**config.mk**
```make
export PLATFORM = asap7
export DESIGN_NAME = data_offload_multi_sync_ctrl
export DESIGN_NICKNAME = d
export VERILOG_FILES = /design/src/rtl/data_offload_sync_pkg.sv /design/src/rtl/data_offload_sync_ch.sv /design/src/rtl/data_offload_multi_sync_ctrl.sv
export SDC_FILE = /design/constraint.sdc
export NUM_CORES = 1
export LEC_CHECK = 0
export BUFFER_PORTS_ARGS = -buffer_cell BUFx2_ASAP7_75t_R
export CAP_MARGIN = 40
export CELL_PAD_IN_SITES_DETAIL_PLACEMENT = 0
export CELL_PAD_IN_SITES_GLOBAL_PLACEMENT = 1
export CORE_MARGIN = 1.5
export CORE_UTILIZATION = 50
export CORNER = WC
export CTS_BUF_LIST = BUFx4_ASAP7_75t_R BUFx8_ASAP7_75t_R
export DETAILED_ROUTE_END_ITERATION = 10
export HOLD_SLACK_MARGIN = 2.0
export PLACE_DENSITY_LB_ADDON = 0.1
export SLEW_MARGIN = 25
export SYNTH_ARGS = -nofsm -noshare
export SYNTH_HDL_FRONTEND = slang
export SYNTH_SLANG_ARGS = --single-unit
```
**constraint.sdc**
```tcl
# times in ps, capacitances in fF
create_clock -name clk -period 1560 [get_ports clk]
set_input_delay 78 -clock clk [delete_from_list [all_inputs] [get_ports clk]]
set_output_delay 78 -clock clk [all_outputs]
set_load 5 [all_outputs]
```
**src/rtl/data_offload_sync_pkg.sv**
```systemverilog
// Shared types for the data offload read-side sync controller.
// State encoding and sync-mode codes used by every channel.
package data_offload_sync_pkg;

  typedef enum logic [2:0] {
    IDLE      = 3'd0,
    WAIT_DATA = 3'd1,
    ARMED     = 3'd2,
    PLAY      = 3'd3,
    DONE      = 3'd4
  } doff_sync_state_t;

  localparam logic [1:0] SYNC_AUTO = 2'd0;
  localparam logic [1:0] SYNC_HW   = 2'd1;
  localparam logic [1:0] SYNC_SW   = 2'd2;

endpackage

```
**src/rtl/data_offload_sync_ch.sv**
```systemverilog
// One playback channel: FSM, read address counter
// and saturating sync-event counter.
module data_offload_sync_ch
  import data_offload_sync_pkg::*;
#(
  parameter int ADDR_W = 10,
  parameter int CNT_W  = 16
) (
  input  logic              clk,
  input  logic              rst,
  input  logic              enable,
  input  logic              oneshot,
  input  logic [1:0]        sync_mode,
  input  logic              resync,
  input  logic [ADDR_W-1:0] len,
  input  logic              sync_rise,
  input  logic              sync_sw,
  input  logic              wr_done,
  input  logic              rd_ready,
  output logic              rd_valid,
  output logic [ADDR_W-1:0] rd_addr,
  output logic              rd_last,
  output logic [2:0]        state_o,
  output logic [CNT_W-1:0]  sync_cnt
);

  doff_sync_state_t  state_q;
  logic [ADDR_W-1:0] addr_q;
  logic [ADDR_W-1:0] len_q;
  logic [CNT_W-1:0]  cnt_q;
  logic              lost_q;
  logic              sync_ev;
  logic              at_end;

  always_comb begin
    sync_ev = 1'b1;
    unique case (sync_mode)
      SYNC_HW: sync_ev = sync_rise;
      SYNC_SW: sync_ev = sync_sw;
      default: sync_ev = 1'b1;
    endcase
  end

  assign at_end = (addr_q == len_q);

  always_ff @(posedge clk or posedge rst) begin
    if (rst) begin
      state_q <= IDLE;
      addr_q  <= '0;
      len_q   <= '0;
      cnt_q   <= '0;
      lost_q  <= 1'b0;
    end else if (!enable) begin
      state_q <= IDLE;
      addr_q  <= '0;
      lost_q  <= 1'b0;
    end else begin
      unique case (state_q)
        IDLE: state_q <= WAIT_DATA;
        WAIT_DATA: if (wr_done) state_q <= ARMED;
        ARMED: begin
          if (sync_ev) begin
            state_q <= PLAY;
            addr_q  <= '0;
            len_q   <= len;
            lost_q  <= 1'b0;
            if (cnt_q != '1) cnt_q <= cnt_q + 1'b1;
          end
        end
        PLAY: begin
          // a buffer lost mid-pass still plays out, then refills
          if (!wr_done) lost_q <= 1'b1;
          if (rd_ready) begin
            if (!at_end) begin
              addr_q <= addr_q + 1'b1;
            end else begin
              addr_q <= '0;
              len_q  <= len;
              lost_q <= 1'b0;
              if (lost_q || !wr_done)
                state_q <= WAIT_DATA;
              else if (oneshot)
                state_q <= DONE;
              else if (resync &&
                       (sync_mode == SYNC_HW ||
                        sync_mode == SYNC_SW))
                state_q <= ARMED;
            end
          end
        end
        DONE: state_q <= DONE;
        default: state_q <= IDLE;
      endcase
    end
  end

  assign rd_valid = (state_q == PLAY);
  assign rd_addr  = addr_q;
  assign rd_last  = rd_valid & at_end;
  assign state_o  = state_q;
  assign sync_cnt = cnt_q;

endmodule

```
**src/rtl/data_offload_multi_sync_ctrl.sv**
```systemverilog
// Multi-channel read-side playback/sync controller.
// Shared sync_ext edge detector feeding independent channels.
module data_offload_multi_sync_ctrl
  import data_offload_sync_pkg::*;
#(
  parameter int NUM_CH = 4,
  parameter int ADDR_W = 10,
  parameter int CNT_W  = 16
) (
  input  logic                     clk,
  input  logic                     rst,
  input  logic [NUM_CH-1:0]        cfg_enable,
  input  logic [NUM_CH-1:0]        cfg_oneshot,
  input  logic [2*NUM_CH-1:0]      cfg_sync_mode,
  input  logic [NUM_CH-1:0]        cfg_resync,
  input  logic [ADDR_W*NUM_CH-1:0] cfg_len,
  input  logic                     sync_ext,
  input  logic [NUM_CH-1:0]        sync_sw,
  input  logic [NUM_CH-1:0]        wr_done,
  input  logic [NUM_CH-1:0]        rd_ready,
  output logic [NUM_CH-1:0]        rd_valid,
  output logic [ADDR_W*NUM_CH-1:0] rd_addr,
  output logic [NUM_CH-1:0]        rd_last,
  output logic [3*NUM_CH-1:0]      state_o,
  output logic [CNT_W*NUM_CH-1:0]  sync_cnt
);

  logic sync_ext_d;
  logic rise_q;

  // registered edge so one rise reaches every channel together
  always_ff @(posedge clk or posedge rst) begin
    if (rst) begin
      sync_ext_d <= 1'b0;
      rise_q     <= 1'b0;
    end else begin
      sync_ext_d <= sync_ext;
      rise_q     <= sync_ext & ~sync_ext_d;
    end
  end

  for (genvar i = 0; i < NUM_CH; i++) begin : g_ch
    data_offload_sync_ch #(
      .ADDR_W(ADDR_W),
      .CNT_W (CNT_W)
    ) u_ch (
      .clk      (clk),
      .rst      (rst),
      .enable   (cfg_enable[i]),
      .oneshot  (cfg_oneshot[i]),
      .sync_mode(cfg_sync_mode[2*i +: 2]),
      .resync   (cfg_resync[i]),
      .len      (cfg_len[ADDR_W*i +: ADDR_W]),
      .sync_rise(rise_q),
      .sync_sw  (sync_sw[i]),
      .wr_done  (wr_done[i]),
      .rd_ready (rd_ready[i]),
      .rd_valid (rd_valid[i]),
      .rd_addr  (rd_addr[ADDR_W*i +: ADDR_W]),
      .rd_last  (rd_last[i]),
      .state_o  (state_o[3*i +: 3]),
      .sync_cnt (sync_cnt[CNT_W*i +: CNT_W])
    );
  end

endmodule

```
==> metrics.yaml, run 1 <==
worst_setup_path:
  path_common_cell: "OR3x1"
  path_buf_inv: 2
  crit_cells: 6
  worst-endpoint-arrival_ps: 536
  worstPathRequired_ps: 1482
  crit_slowest_cell: "DFFASRHQNx1"
  cp-end-kind: "primary output"
  reg2reg_depth: 9
  r2r_slack_ps: 993
  cp-start-kind: "flip-flop"
  crit_path_max_incr_delay_ps: 124
  path_class: "reg2out"
  crit_family: "simple AND/OR/NAND/NOR gates"
  crit_path_max_fanout: 6
  worstPathCellList: "XOR2x2, OR4x1, OR3x1, OR3x1, INVx1, BUFx2"
cts:
  cts_max_level: 4
  cts_sinks: 162
  clk_pin_slew_ps: 27
  cts_tree: "built"
  insertion_delay_ps: 120
  cts_buffer_depth: 2
  root_buffer: "BUFx4"
  cts-buffers-inserted: 17
  cts_setup_buffers: 0
route:
  post-route-drc-count: 0
  avgViaCountPerCell: 6.70
  routedWlPerCell_um: 1.92
  first_iter_violations: 240
  wirelength_mm: 2.85
  drt-m2-wl_mm: 1.09
  drt_first_pass_iters: 4
  vias: 9950
  route.m4.wl_um: 296
  wl_m3_mm: 1.33
  ant_nets: 0
synth:
  netlist_instances: 982
  yosys.area_share.simple_pct: 20.5
  synthAdderAreaFrac_pct: 0
  yosys_warnings: 1
  synth.distinct_cells: 42
  synth_area_um2: 138
  syn_area_per_cell_um2: 0.141
  yosysTopAreaCell: "DFFASRHQNx1"
  synth_common_cells: "INVx1 (174), DFFASRHQNx1 (162), XNOR2x2 (68)"
  synth_comb_area_leader: "simple AND/OR/NAND/NOR gates"
  synth_xor_area_share_pct: 10.5
  synthArstFlopShare_pct: 100
  seq_area_frac_synth_pct: 44.5
  synth_compound_area_share_pct: 15.8
  synth_ff_type: "DFFASRHQNx1"
  synth.most_common_cell: "INVx1"
  ys_top_cells_by_area: "DFFASRHQNx1 (44%), XNOR2x2 (7.9%), INVx1 (5.5%), OA21x2 (4.6%), OR3x1 (3.8%)"
  ys_ff_latch: 162
  yosysTopAreaCellShare_pct: 44.5
global_route:
  grt_pass1_vias: 9216
  grt_pass1_wl_mm: 4.52
  grt.overflow.total: 0
  grt_max_degree: 77
  track_usage_pct: 8.92
floorplanning:
  die-height_um: 19.6
  initial_utilization_pct: 50.6
  dieWidth_um: 19.6
  rows: 61
  coreArea_um2: 273
  io_pins: 199
  dieArea_um2: 385
sta:
  slew_headroom_pct: 30.2
  setup_violations: 0
  hold_slack_ps: 11.5
  setup_slack_ps: 946
  tightest_slew_ps: 223
  grt_setup_unrepaired: "false"
  finalSetupTns_ps: 0
  max_freq_mhz: 1630
  hold_viol: 0
  fin_crit_sh_pct: 39.4
  fin_skew_ps: 8.92
  finalMaxSlewViolations: 0
  period_minus_slack_ps: 614
cells_and_area:
  syn_to_final_growth_pct: 21.7
  diodes: 0
  drive_above_1_share_pct: 38.4
  final_nets: 1425
  instances_no_fill: 1485
placement:
  portBuffers: 198
  pre_cts_ws_ps: 1008
  dpl.hpwl_mm: 2.19
  gp_congestion: 0.550
  dpl.cell_count: 1412
power_and_ir_drop:
  powerDensity_mw_per_mm2: 2000
  irDropWorstVdd_mv: 1.08
  p_leak_nw: 1810
  fin_total_pwr_mw: 0.336
flow_run:
  cap_viol_max_count: 0
min_path:
  whs_path_depth: 3
  hold_class: "in2reg"
outcome:
  status: "complete, no violations"
[worst register-to-register path: stages, from the launching register on]
cell and delay (ps):
DFFASRHQNx1 137, INVx1 68, AND3x1 47, OA31x2 51, OR4x1 68, BUFx3 45
BUFx6f 37, BUFx6f 32, NAND2x1 17, OA21x2 35
[logic make-up (layout without fill, tap and decap cells)]
group | after synthesis | in the layout
flops | 162 | 162
xor+xnor | 90 | 90
simple gates | 303 | 303
compound gates | 194 | 194
other cells | 1 | 162
buf+inv | 232 | 452
[flip-flops by register name (all words and copies together) (netlist names)]
| register | flops |
|---|---|
| sync_ext_d | 1 |
| rise_q | 1 |
| g_ch.u_ch.len_q | 40 |
| g_ch.u_ch.sync_cnt | 64 |
| g_ch.u_ch.rd_addr | 40 |
| g_ch.u_ch.lost_q | 4 |
| g_ch.u_ch.state_o | 12 |
[layout by cell type (no fill, tap or decap), types with 19 or more instances in the layout]
| cell | n |
|---|---|
| AND2x2 | 39 |
| AND3x1 | 47 |
| AO21x1 | 41 |
| BUFx2 | 236 |
| BUFx8 | 19 |
| DFFASRHQNx1 | 162 |
| INVx1 | 173 |
| NAND2x1 | 33 |
| NOR2x1 | 33 |
| OA211x2 | 27 |
| OA21x2 | 62 |
| OAI21x1 | 38 |
| OR3x1 | 60 |
| OR4x1 | 34 |
| TIEHIx1 | 162 |
| XNOR2x2 | 68 |
[cell type report]
cell class                 instances  area, um2
clock buffer                      20       3.43
clock inverter                    12       1.18
fill                            1532        105
inverter                         176       7.77
multi-input combinational        587       64.7
sequential                       162       61.4
tap                              122       3.56
tie                              162       7.09
timing repair buffer             244       19.0
[where the power goes]
| group | total [mW] | switching (mW) | internal, mW |
|---|---|---|---|
| registers | 0.128 | 0.0209 | 0.106 |
| clock network | 0.0720 | 0.0361 | 0.0358 |
| logic | 0.137 | 0.0652 | 0.0703 |
| total | 0.336 | 0.122 | 0.212 |
[routing by layer]
layer	vias to the layer above	share of wire [%]	GRT usage [%]
M1	3800	-	-
M2	5437	38	20.2
M3	578	47	17.3
M4	129	10	3.69
M5	4	4.6	2.88
M6	2	0	0
M7	-	0	0
[per-stage QoR]
stage	instance area (um2)	utilization, %
after floorplan	145	-
after global placement	159	58.3
after detailed placement	160	58.4
after CTS	167	61.1
after global routing	168	61.6
final	168	61.6
[final timing paths]
kind,from,end
max,g_ch[1].u_ch.rd_addr[2],rd_last[1]
min,wr_done[1],g_ch[1].u_ch.lost_q
max reg2reg,g_ch[1].u_ch.state_o[0],g_ch[1].u_ch.len_q[2]
min reg2reg,g_ch[3].u_ch.sync_cnt[14],g_ch[3].u_ch.sync_cnt[15]
max in group asynchronous,rst,g_ch[1].u_ch.sync_cnt[4]
min in group asynchronous,rst,g_ch[3].u_ch.sync_cnt[0]
[repair_timing]
item,in CTS,in global routing
hold buffers,35,2
resized for setup,0,0
hold endpoints to repair,36,13
(Power assumes the default switching activity.)
==> run 2: changes to the inputs <==
- CORE_UTILIZATION: 50 -> 42
- clock period: 1560 -> 500 ps (I/O delays scaled with it)
==> metrics.yaml, run 2 (same netlist as run 1, synthesis figures left out) <==
outcome:
  status: "complete, but fails checks"  # was complete, no violations
  violations: "negative setup slack"
route:
  routedWlPerCell_um: 1.86  # was 1.92 um
  first_iter_violations: 235  # was 240
  vias: 10700  # was 9950
  wirelength_mm: 3.17  # was 2.85 mm
  post-route-drc-count: 0  # unchanged
  drt_first_pass_iters: 4  # unchanged
  avgViaCountPerCell: 6.31  # was 6.70
  ant_nets: 0  # unchanged
sta:
  grt_setup_unrepaired: "true"  # was false
  max_freq_mhz: 1940
  finalMaxSlewViolations: 0  # unchanged
  period_minus_slack_ps: 515
  slew_headroom_pct: 45.7  # was 30.2%
  setup_slack_ps: -15.3  # was 946 ps
  finalSetupTns_ps: -27.7  # was 0 ps
  hold_viol: 0  # unchanged
  setup_violations: 6  # was 0
  fin_skew_ps: 8.80  # was 8.92 ps
  hold_slack_ps: 14.1  # was 11.5 ps
  fin_crit_sh_pct: 103
  tightest_slew_ps: 174  # was 223 ps
worst_setup_path:
  crit_path_max_incr_delay_ps: 103  # was 124 ps
  cp-end-kind: "primary output"  # unchanged
  crit_family: "simple AND/OR/NAND/NOR gates"  # unchanged
  worst-endpoint-arrival_ps: 490  # was 536 ps
  cp-start-kind: "flip-flop"  # unchanged
  worstPathRequired_ps: 475  # was 1482 ps
  crit_slowest_cell: "DFFASRHQNx1"  # unchanged
  crit_start: "g_ch[1].u_ch.len_q[2]"  # was g_ch[1].u_ch.rd_addr[2]
  r2r_slack_ps: -3  # was 993 ps
  worstPathCellList: "XOR2x2, OR4x1, OR3x1, OR3x1, INVx1, BUFx3"  # was XOR2x2, OR4x1, OR3x1, OR3x1, INVx1, BUFx2
  path_common_cell: "OR3x1"  # unchanged
  crit_path_max_fanout: 2  # was 6
  path_class: "reg2out"  # unchanged
  timing.rr.start: "g_ch[1].u_ch.rd_addr[6]"  # was g_ch[1].u_ch.state_o[0]
  path_buf_inv: 2  # unchanged
floorplanning:
  initial_utilization_pct: 42.8  # was 50.6%
  rows: 66  # was 61
  io_pins: 199  # unchanged
  dieArea_um2: 447  # was 385 um2
  die-height_um: 21.1  # was 19.6 um
  dieWidth_um: 21.1  # was 19.6 um
  coreArea_um2: 322  # was 273 um2
min_path:
  hold_start: "sync_ext"  # was wr_done[1]
  hold_class: "in2reg"  # unchanged
power_and_ir_drop:
  p_leak_nw: 2050  # was 1810 nW
  swShare_pct: 36.1  # was 36.3%
  irDropWorstVdd_mv: 2.81  # was 1.08 mV
  powerDensity_mw_per_mm2: 6080  # was 2000 mW/mm2
  clkPwrFrac_pct: 20.3  # was 21.4%
  pwr-share-seq_pct: 34.3  # was 37.9%
  switchingPower_mw: 0.401  # was 0.122 mW
  comb_power_share_pct: 45.4  # was 40.7%
  internal_power_mw: 0.707  # was 0.212 mW
cts:
  cts_buffer_depth: 2  # unchanged
  insertion_delay_ps: 120  # about the same
  cts_sinks: 162  # unchanged
  root_buffer: "BUFx4"  # unchanged
  cts_tree: "built"  # unchanged
  cts-buffers-inserted: 17  # unchanged
  cts_max_level: 4  # unchanged
  clk_pin_slew_ps: 29  # was 27 ps
cells_and_area:
  largest_reg_flops: 64  # unchanged
  multiInputGateArea_um2: 64.8  # was 64.7 um2
  final_common_cell: "BUFx2"  # unchanged
  final_nets: 1633  # was 1425
  fillCellCount: 1821  # was 1532
  ff_latch_area_um2: 61.4  # unchanged
  final_cell_mix: "BUFx2 (441), INVx1 (171), DFFASRHQNx1 (162), TIEHIx1 (162), XNOR2x2 (68)"  # was BUFx2 (236), INVx1 (173), DFFASRHQNx1 (162), TIEHIx1 (162), XNOR2x2 (68)
  drive_above_1_share_pct: 46.8  # was 38.4%
  diodes: 0  # unchanged
  syn_to_final_growth_pct: 32.3  # was 21.7%
  finish.utilization_pct: 56.7  # was 61.6%
placement:
  dpl.hpwl_mm: 2.41  # was 2.19 mm
  portBuffers: 198  # unchanged
  gp_congestion: 0.583  # was 0.550
global_route:
  grt.overflow.total: 0  # unchanged
  grt_pass1_vias: 9885  # was 9216
  grt_max_degree: 53  # was 77
  track_usage_pct: 8.55  # was 8.92%
  grt_pass1_wl_mm: 5.03  # was 4.52 mm
flow_run:
  cap_viol_max_count: 0  # unchanged
==> run 2: cell count changes in the layout (fill, tap and decap cells not counted), moves of 2 or more <==
cell     delta
BUFx16f     -4
INVx3       +4
BUFx3       +5
BUFx6f      +2
INVx2       -2
BUFx2     +205
INVx1       -2
==> run 2: metal layers <==
layer / track usage [%] / routed length (um)
M2: 19.8 / 1280
M3: 16.4 / 1510
M4: 3.07 / 266
M5: 2.65 / 116
M6: 0 / 0
M7: 0 / 0
==> run 2: worst paths after layout <==
check                      depth (start not counted)                         to
max                                                6                 rd_last[1]
min reg2reg                                        1  g_ch[3].u_ch.sync_cnt[15]
min                                                5                 sync_ext_d
min in group asynchronous                          5   g_ch[1].u_ch.sync_cnt[4]
max reg2reg                                        8      g_ch[1].u_ch.len_q[4]
max in group asynchronous                          6      g_ch[0].u_ch.len_q[9]
==> run 2: power by group through the flow <==
stage / logic (mW) / clock network, mW / registers [mW]
5_1_grt: 0.529 / 0.238 / 0.386
2_1_floorplan: 0.367 / 0 / 0.387
3_5_place_dp: 0.456 / 0 / 0.388
4_1_cts: 0.498 / 0.229 / 0.383
3_3_place_gp: 0.455 / 0 / 0.388
6_report: 0.504 / 0.225 / 0.381
==> run 2: per-stage QoR <==
step | area (um2) | cells | setup WS [ps] | power [mW]
2_1_floorplan | 145 | 1143 | -20.8 | 0.754
3_3_place_gp | 166 | 1502 | 17.7 | 0.844
3_5_place_dp | 166 | 1502 | 13.6 | 0.845
4_1_cts | 182 | 1690 | -23.3 | 1.11
5_1_grt | 183 | 1703 | -41.4 | 1.15
6_report | 183 | 1703 | -15.3 | 1.11
==> run 2: what timing repair did <==
action / CTS / global route
pin swaps: 10 / 2
hold buffers: 152 / 3
setup buffers: 5 / 8
resized for setup: 5 / 5
endpoints found under the hold margin: 144 / 3
setup endpoints to repair: 3 / 34
gates cloned: 0 / 2
==> run 2: worst min-delay path, stage by stage <==
cell and delay [ps]:
BUFx2 23, BUFx2 26, BUFx2 26, BUFx2 27
BUFx2 29
==> run 2: cell type report <==
cell class | count | share of cell area (%)
clock inverter | 12 | 0.551
sequential | 162 | 33.6
clock buffer | 20 | 1.84
tie | 162 | 3.88
tap | 132 | 2.11
timing repair buffer | 452 | 18.3
multi-input combinational | 587 | 35.5
inverter | 176 | 4.29
==> run 3: changes to the inputs <==
- GPL_ROUTABILITY_DRIVEN: not set -> 0
- PLACE_DENSITY: not set -> 0.81
- PLACE_DENSITY_LB_ADDON: 0.1 -> not set
==> metrics.yaml, run 3 (same netlist as run 1, synthesis figures left out) <==
sta:
  setup_violations: 7  # was 6
  fin_crit_sh_pct: 103  # about the same
  max_freq_mhz: 1940  # about the same
  slew_headroom_pct: 63.6  # was 45.7%
  finalMaxSlewViolations: 0  # unchanged
  grt_setup_unrepaired: "true"  # unchanged
  period_minus_slack_ps: 516  # was 515 ps
  hold_viol: 0  # unchanged
  tightest_slew_ps: 117  # was 174 ps
  setup_slack_ps: -15.7  # was -15.3 ps
  fin_skew_ps: 8.37  # was 8.80 ps
worst_setup_path:
  path_class: "reg2out"  # unchanged
  r2r-end: "g_ch[1].u_ch.len_q[2]"  # was g_ch[1].u_ch.len_q[4]
  cp-end-kind: "primary output"  # unchanged
  crit_path_max_fanout: 2  # unchanged
  path_buf_inv: 2  # unchanged
  worstPathCellList: "XOR2x2, OR4x1, OR3x1, OR3x1, INVx1, BUFx3"  # unchanged
  path_common_cell: "OR3x1"  # unchanged
  worstPathRequired_ps: 475  # about the same
  r2r_slack_ps: -8  # was -3 ps
  cp-start-kind: "flip-flop"  # unchanged
  reg2reg_depth: 8  # unchanged
  timing.rr.start: "g_ch[1].u_ch.rd_addr[3]"  # was g_ch[1].u_ch.rd_addr[6]
  worst-endpoint-arrival_ps: 491  # was 490 ps
  crit_family: "simple AND/OR/NAND/NOR gates"  # unchanged
  crit_path_max_incr_delay_ps: 108  # was 103 ps
  crit_slowest_cell: "DFFASRHQNx1"  # unchanged
cells_and_area:
  finish.utilization_pct: 56.9  # was 56.7%
  final_common_cell: "BUFx2"  # unchanged
  drive_above_1_share_pct: 46.8  # about the same
  syn_to_final_growth_pct: 32.9  # was 32.3%
  stdcell_area_um2: 184  # was 183 um2
  largest_reg_flops: 64  # unchanged
  final_cell_mix: "BUFx2 (433), INVx1 (171), DFFASRHQNx1 (162), TIEHIx1 (162), XNOR2x2 (68)"  # was BUFx2 (441), INVx1 (171), DFFASRHQNx1 (162), TIEHIx1 (162), XNOR2x2 (68)
  final_nets: 1631  # was 1633
  instances_no_fill: 1701  # was 1703
  diodes: 0  # unchanged
power_and_ir_drop:
  powerDensity_mw_per_mm2: 6050  # was 6080 mW/mm2
  p_leak_nw: 2070  # was 2050 nW
  comb_power_share_pct: 45.4  # about the same
  internal_power_mw: 0.702  # was 0.707 mW
  irDropWorstVdd_mv: 2.61  # was 2.81 mV
  fin_total_pwr_mw: 1.11  # about the same
  swShare_pct: 36.6  # was 36.1%
  switchingPower_mw: 0.406  # was 0.401 mW
  pwr-share-seq_pct: 34.3  # about the same
  clkPwrFrac_pct: 20.3  # about the same
floorplanning:
  initial_utilization_pct: 42.8  # unchanged
  dieWidth_um: 21.1  # unchanged
  dieArea_um2: 447  # unchanged
  io_pins: 199  # unchanged
  die-height_um: 21.1  # unchanged
  coreArea_um2: 322  # unchanged
  rows: 66  # unchanged
global_route:
  grt.overflow.total: 0  # unchanged
  track_usage_pct: 8.36  # was 8.55%
  grt_max_degree: 80  # was 53
  grt_pass1_wl_mm: 4.97  # was 5.03 mm
  grt_pass1_vias: 9998  # was 9885
min_path:
  hold_class: "in2reg"  # unchanged
  hold_path_end: "g_ch[2].u_ch.rd_addr[9]"  # was sync_ext_d
  hold_start: "cfg_enable[2]"  # was sync_ext
  whs_path_depth: 4  # was 5
placement:
  pre_cts_ws_ps: 14.2  # was 13.6 ps
  place_area_um2: 166  # about the same
  dpl.hpwl_mm: 2.37  # was 2.41 mm
  portBuffers: 198  # unchanged
  dpl.cell_count: 1502  # unchanged
route:
  avgViaCountPerCell: 6.32  # was 6.31
  drt_first_pass_iters: 4  # unchanged
  vias: 10700  # about the same
  wirelength_mm: 3.09  # was 3.17 mm
  post-route-drc-count: 0  # unchanged
  ant_nets: 0  # unchanged
  first_iter_violations: 224  # was 235
  routedWlPerCell_um: 1.82  # was 1.86 um
outcome:
  violations: "negative setup slack"  # unchanged
  status: "complete, but fails checks"  # unchanged
cts:
  cts_buffer_depth: 2  # unchanged
  cts_tree: "built"  # unchanged
  cts_sinks: 162  # unchanged
  clk_pin_slew_ps: 28  # was 29 ps
  cts-buffers-inserted: 17  # unchanged
  insertion_delay_ps: 119  # was 120 ps
  root_buffer: "BUFx4"  # unchanged
  cts_max_level: 4  # unchanged
flow_run:
  cap_viol_max_count: 0  # unchanged
## run 3: cell types whose count changed in the layout (fill, tap and decap cells not counted), moves of 2 or more
cell     before  now
BUFx2       441  433
INVx6         1    4
BUFx16f       0    2
BUFx3         6    9
INVx5         4    2
## run 3: repair_timing
item,CTS,global route
endpoints found under the hold margin,146,11
cloned,0,2
hold buffers,148,2
setup endpoints to repair,3,37
pin swaps,8,6
gates resized for setup,5,12
setup buffers,5,9
## run 3: layer usage
metal | track usage (%) | vias up | routed length, um
M1 | - | 4215 | -
M3 | 16.5 | 537 | 1500
M6 | 0 | 0 | 0
M5 | 2.07 | 0 | 104
M7 | 0 | - | 0
M4 | 3.62 | 119 | 295
M2 | 18.7 | 5872 | 1190
## run 3: worst min-delay path, stage by stage
cell and delay, ps:
BUFx2 24, BUFx2 35, OA21x2 40, AND3x1 28
## run 3: cell type report
cell class / instances / area (um2)
well taps: 132 / 3.85
inverters: 176 / 7.84
clock inverters: 14 / 1.52
multi-input cells: 587 / 65.0
tie cells: 162 / 7.09
clock buffers: 18 / 3.08
flip-flops and latches: 162 / 61.4
repair buffers: 450 / 33.8
fillers: 1724 / 139
## run 3: per-stage QoR
step | hold WS [ps] | setup TNS (ps)
finish | 10.8 | -54.0
global route | 2.69 | -161
CTS | 2.42 | -23.8
detailed placement | 34.6 | 0
global placement | 34.1 | 0
floorplan | 6.14 | -107
## run 3: worst max-delay path by stage
stage / start / end / slack, ps / cells after the start
floorplan: g_ch[1].u_ch.sync_cnt[7] / g_ch[1].u_ch.sync_cnt[10] / -21 / 7
CTS: g_ch[1].u_ch.rd_addr[3] / rd_last[1] / -24 / 6
finish: g_ch[1].u_ch.rd_addr[3] / rd_last[1] / -16 / 6
global placement: g_ch[1].u_ch.sync_cnt[3] / g_ch[1].u_ch.sync_cnt[10] / 19 / 6
detailed placement: g_ch[1].u_ch.sync_cnt[7] / g_ch[1].u_ch.sync_cnt[10] / 14 / 6
global route: g_ch[1].u_ch.rd_addr[3] / rd_last[1] / -36 / 6
## run 3: power by group through the flow
| stage | Combinational (mW) | Sequential (mW) | Clock (mW) |
|---|---|---|---|
| floorplan | 0.367 | 0.387 | 0 |
| global placement | 0.455 | 0.387 | 0 |
| detailed placement | 0.458 | 0.388 | 0 |
| CTS | 0.497 | 0.382 | 0.229 |
| global route | 0.528 | 0.385 | 0.238 |
| finish | 0.503 | 0.381 | 0.225 |
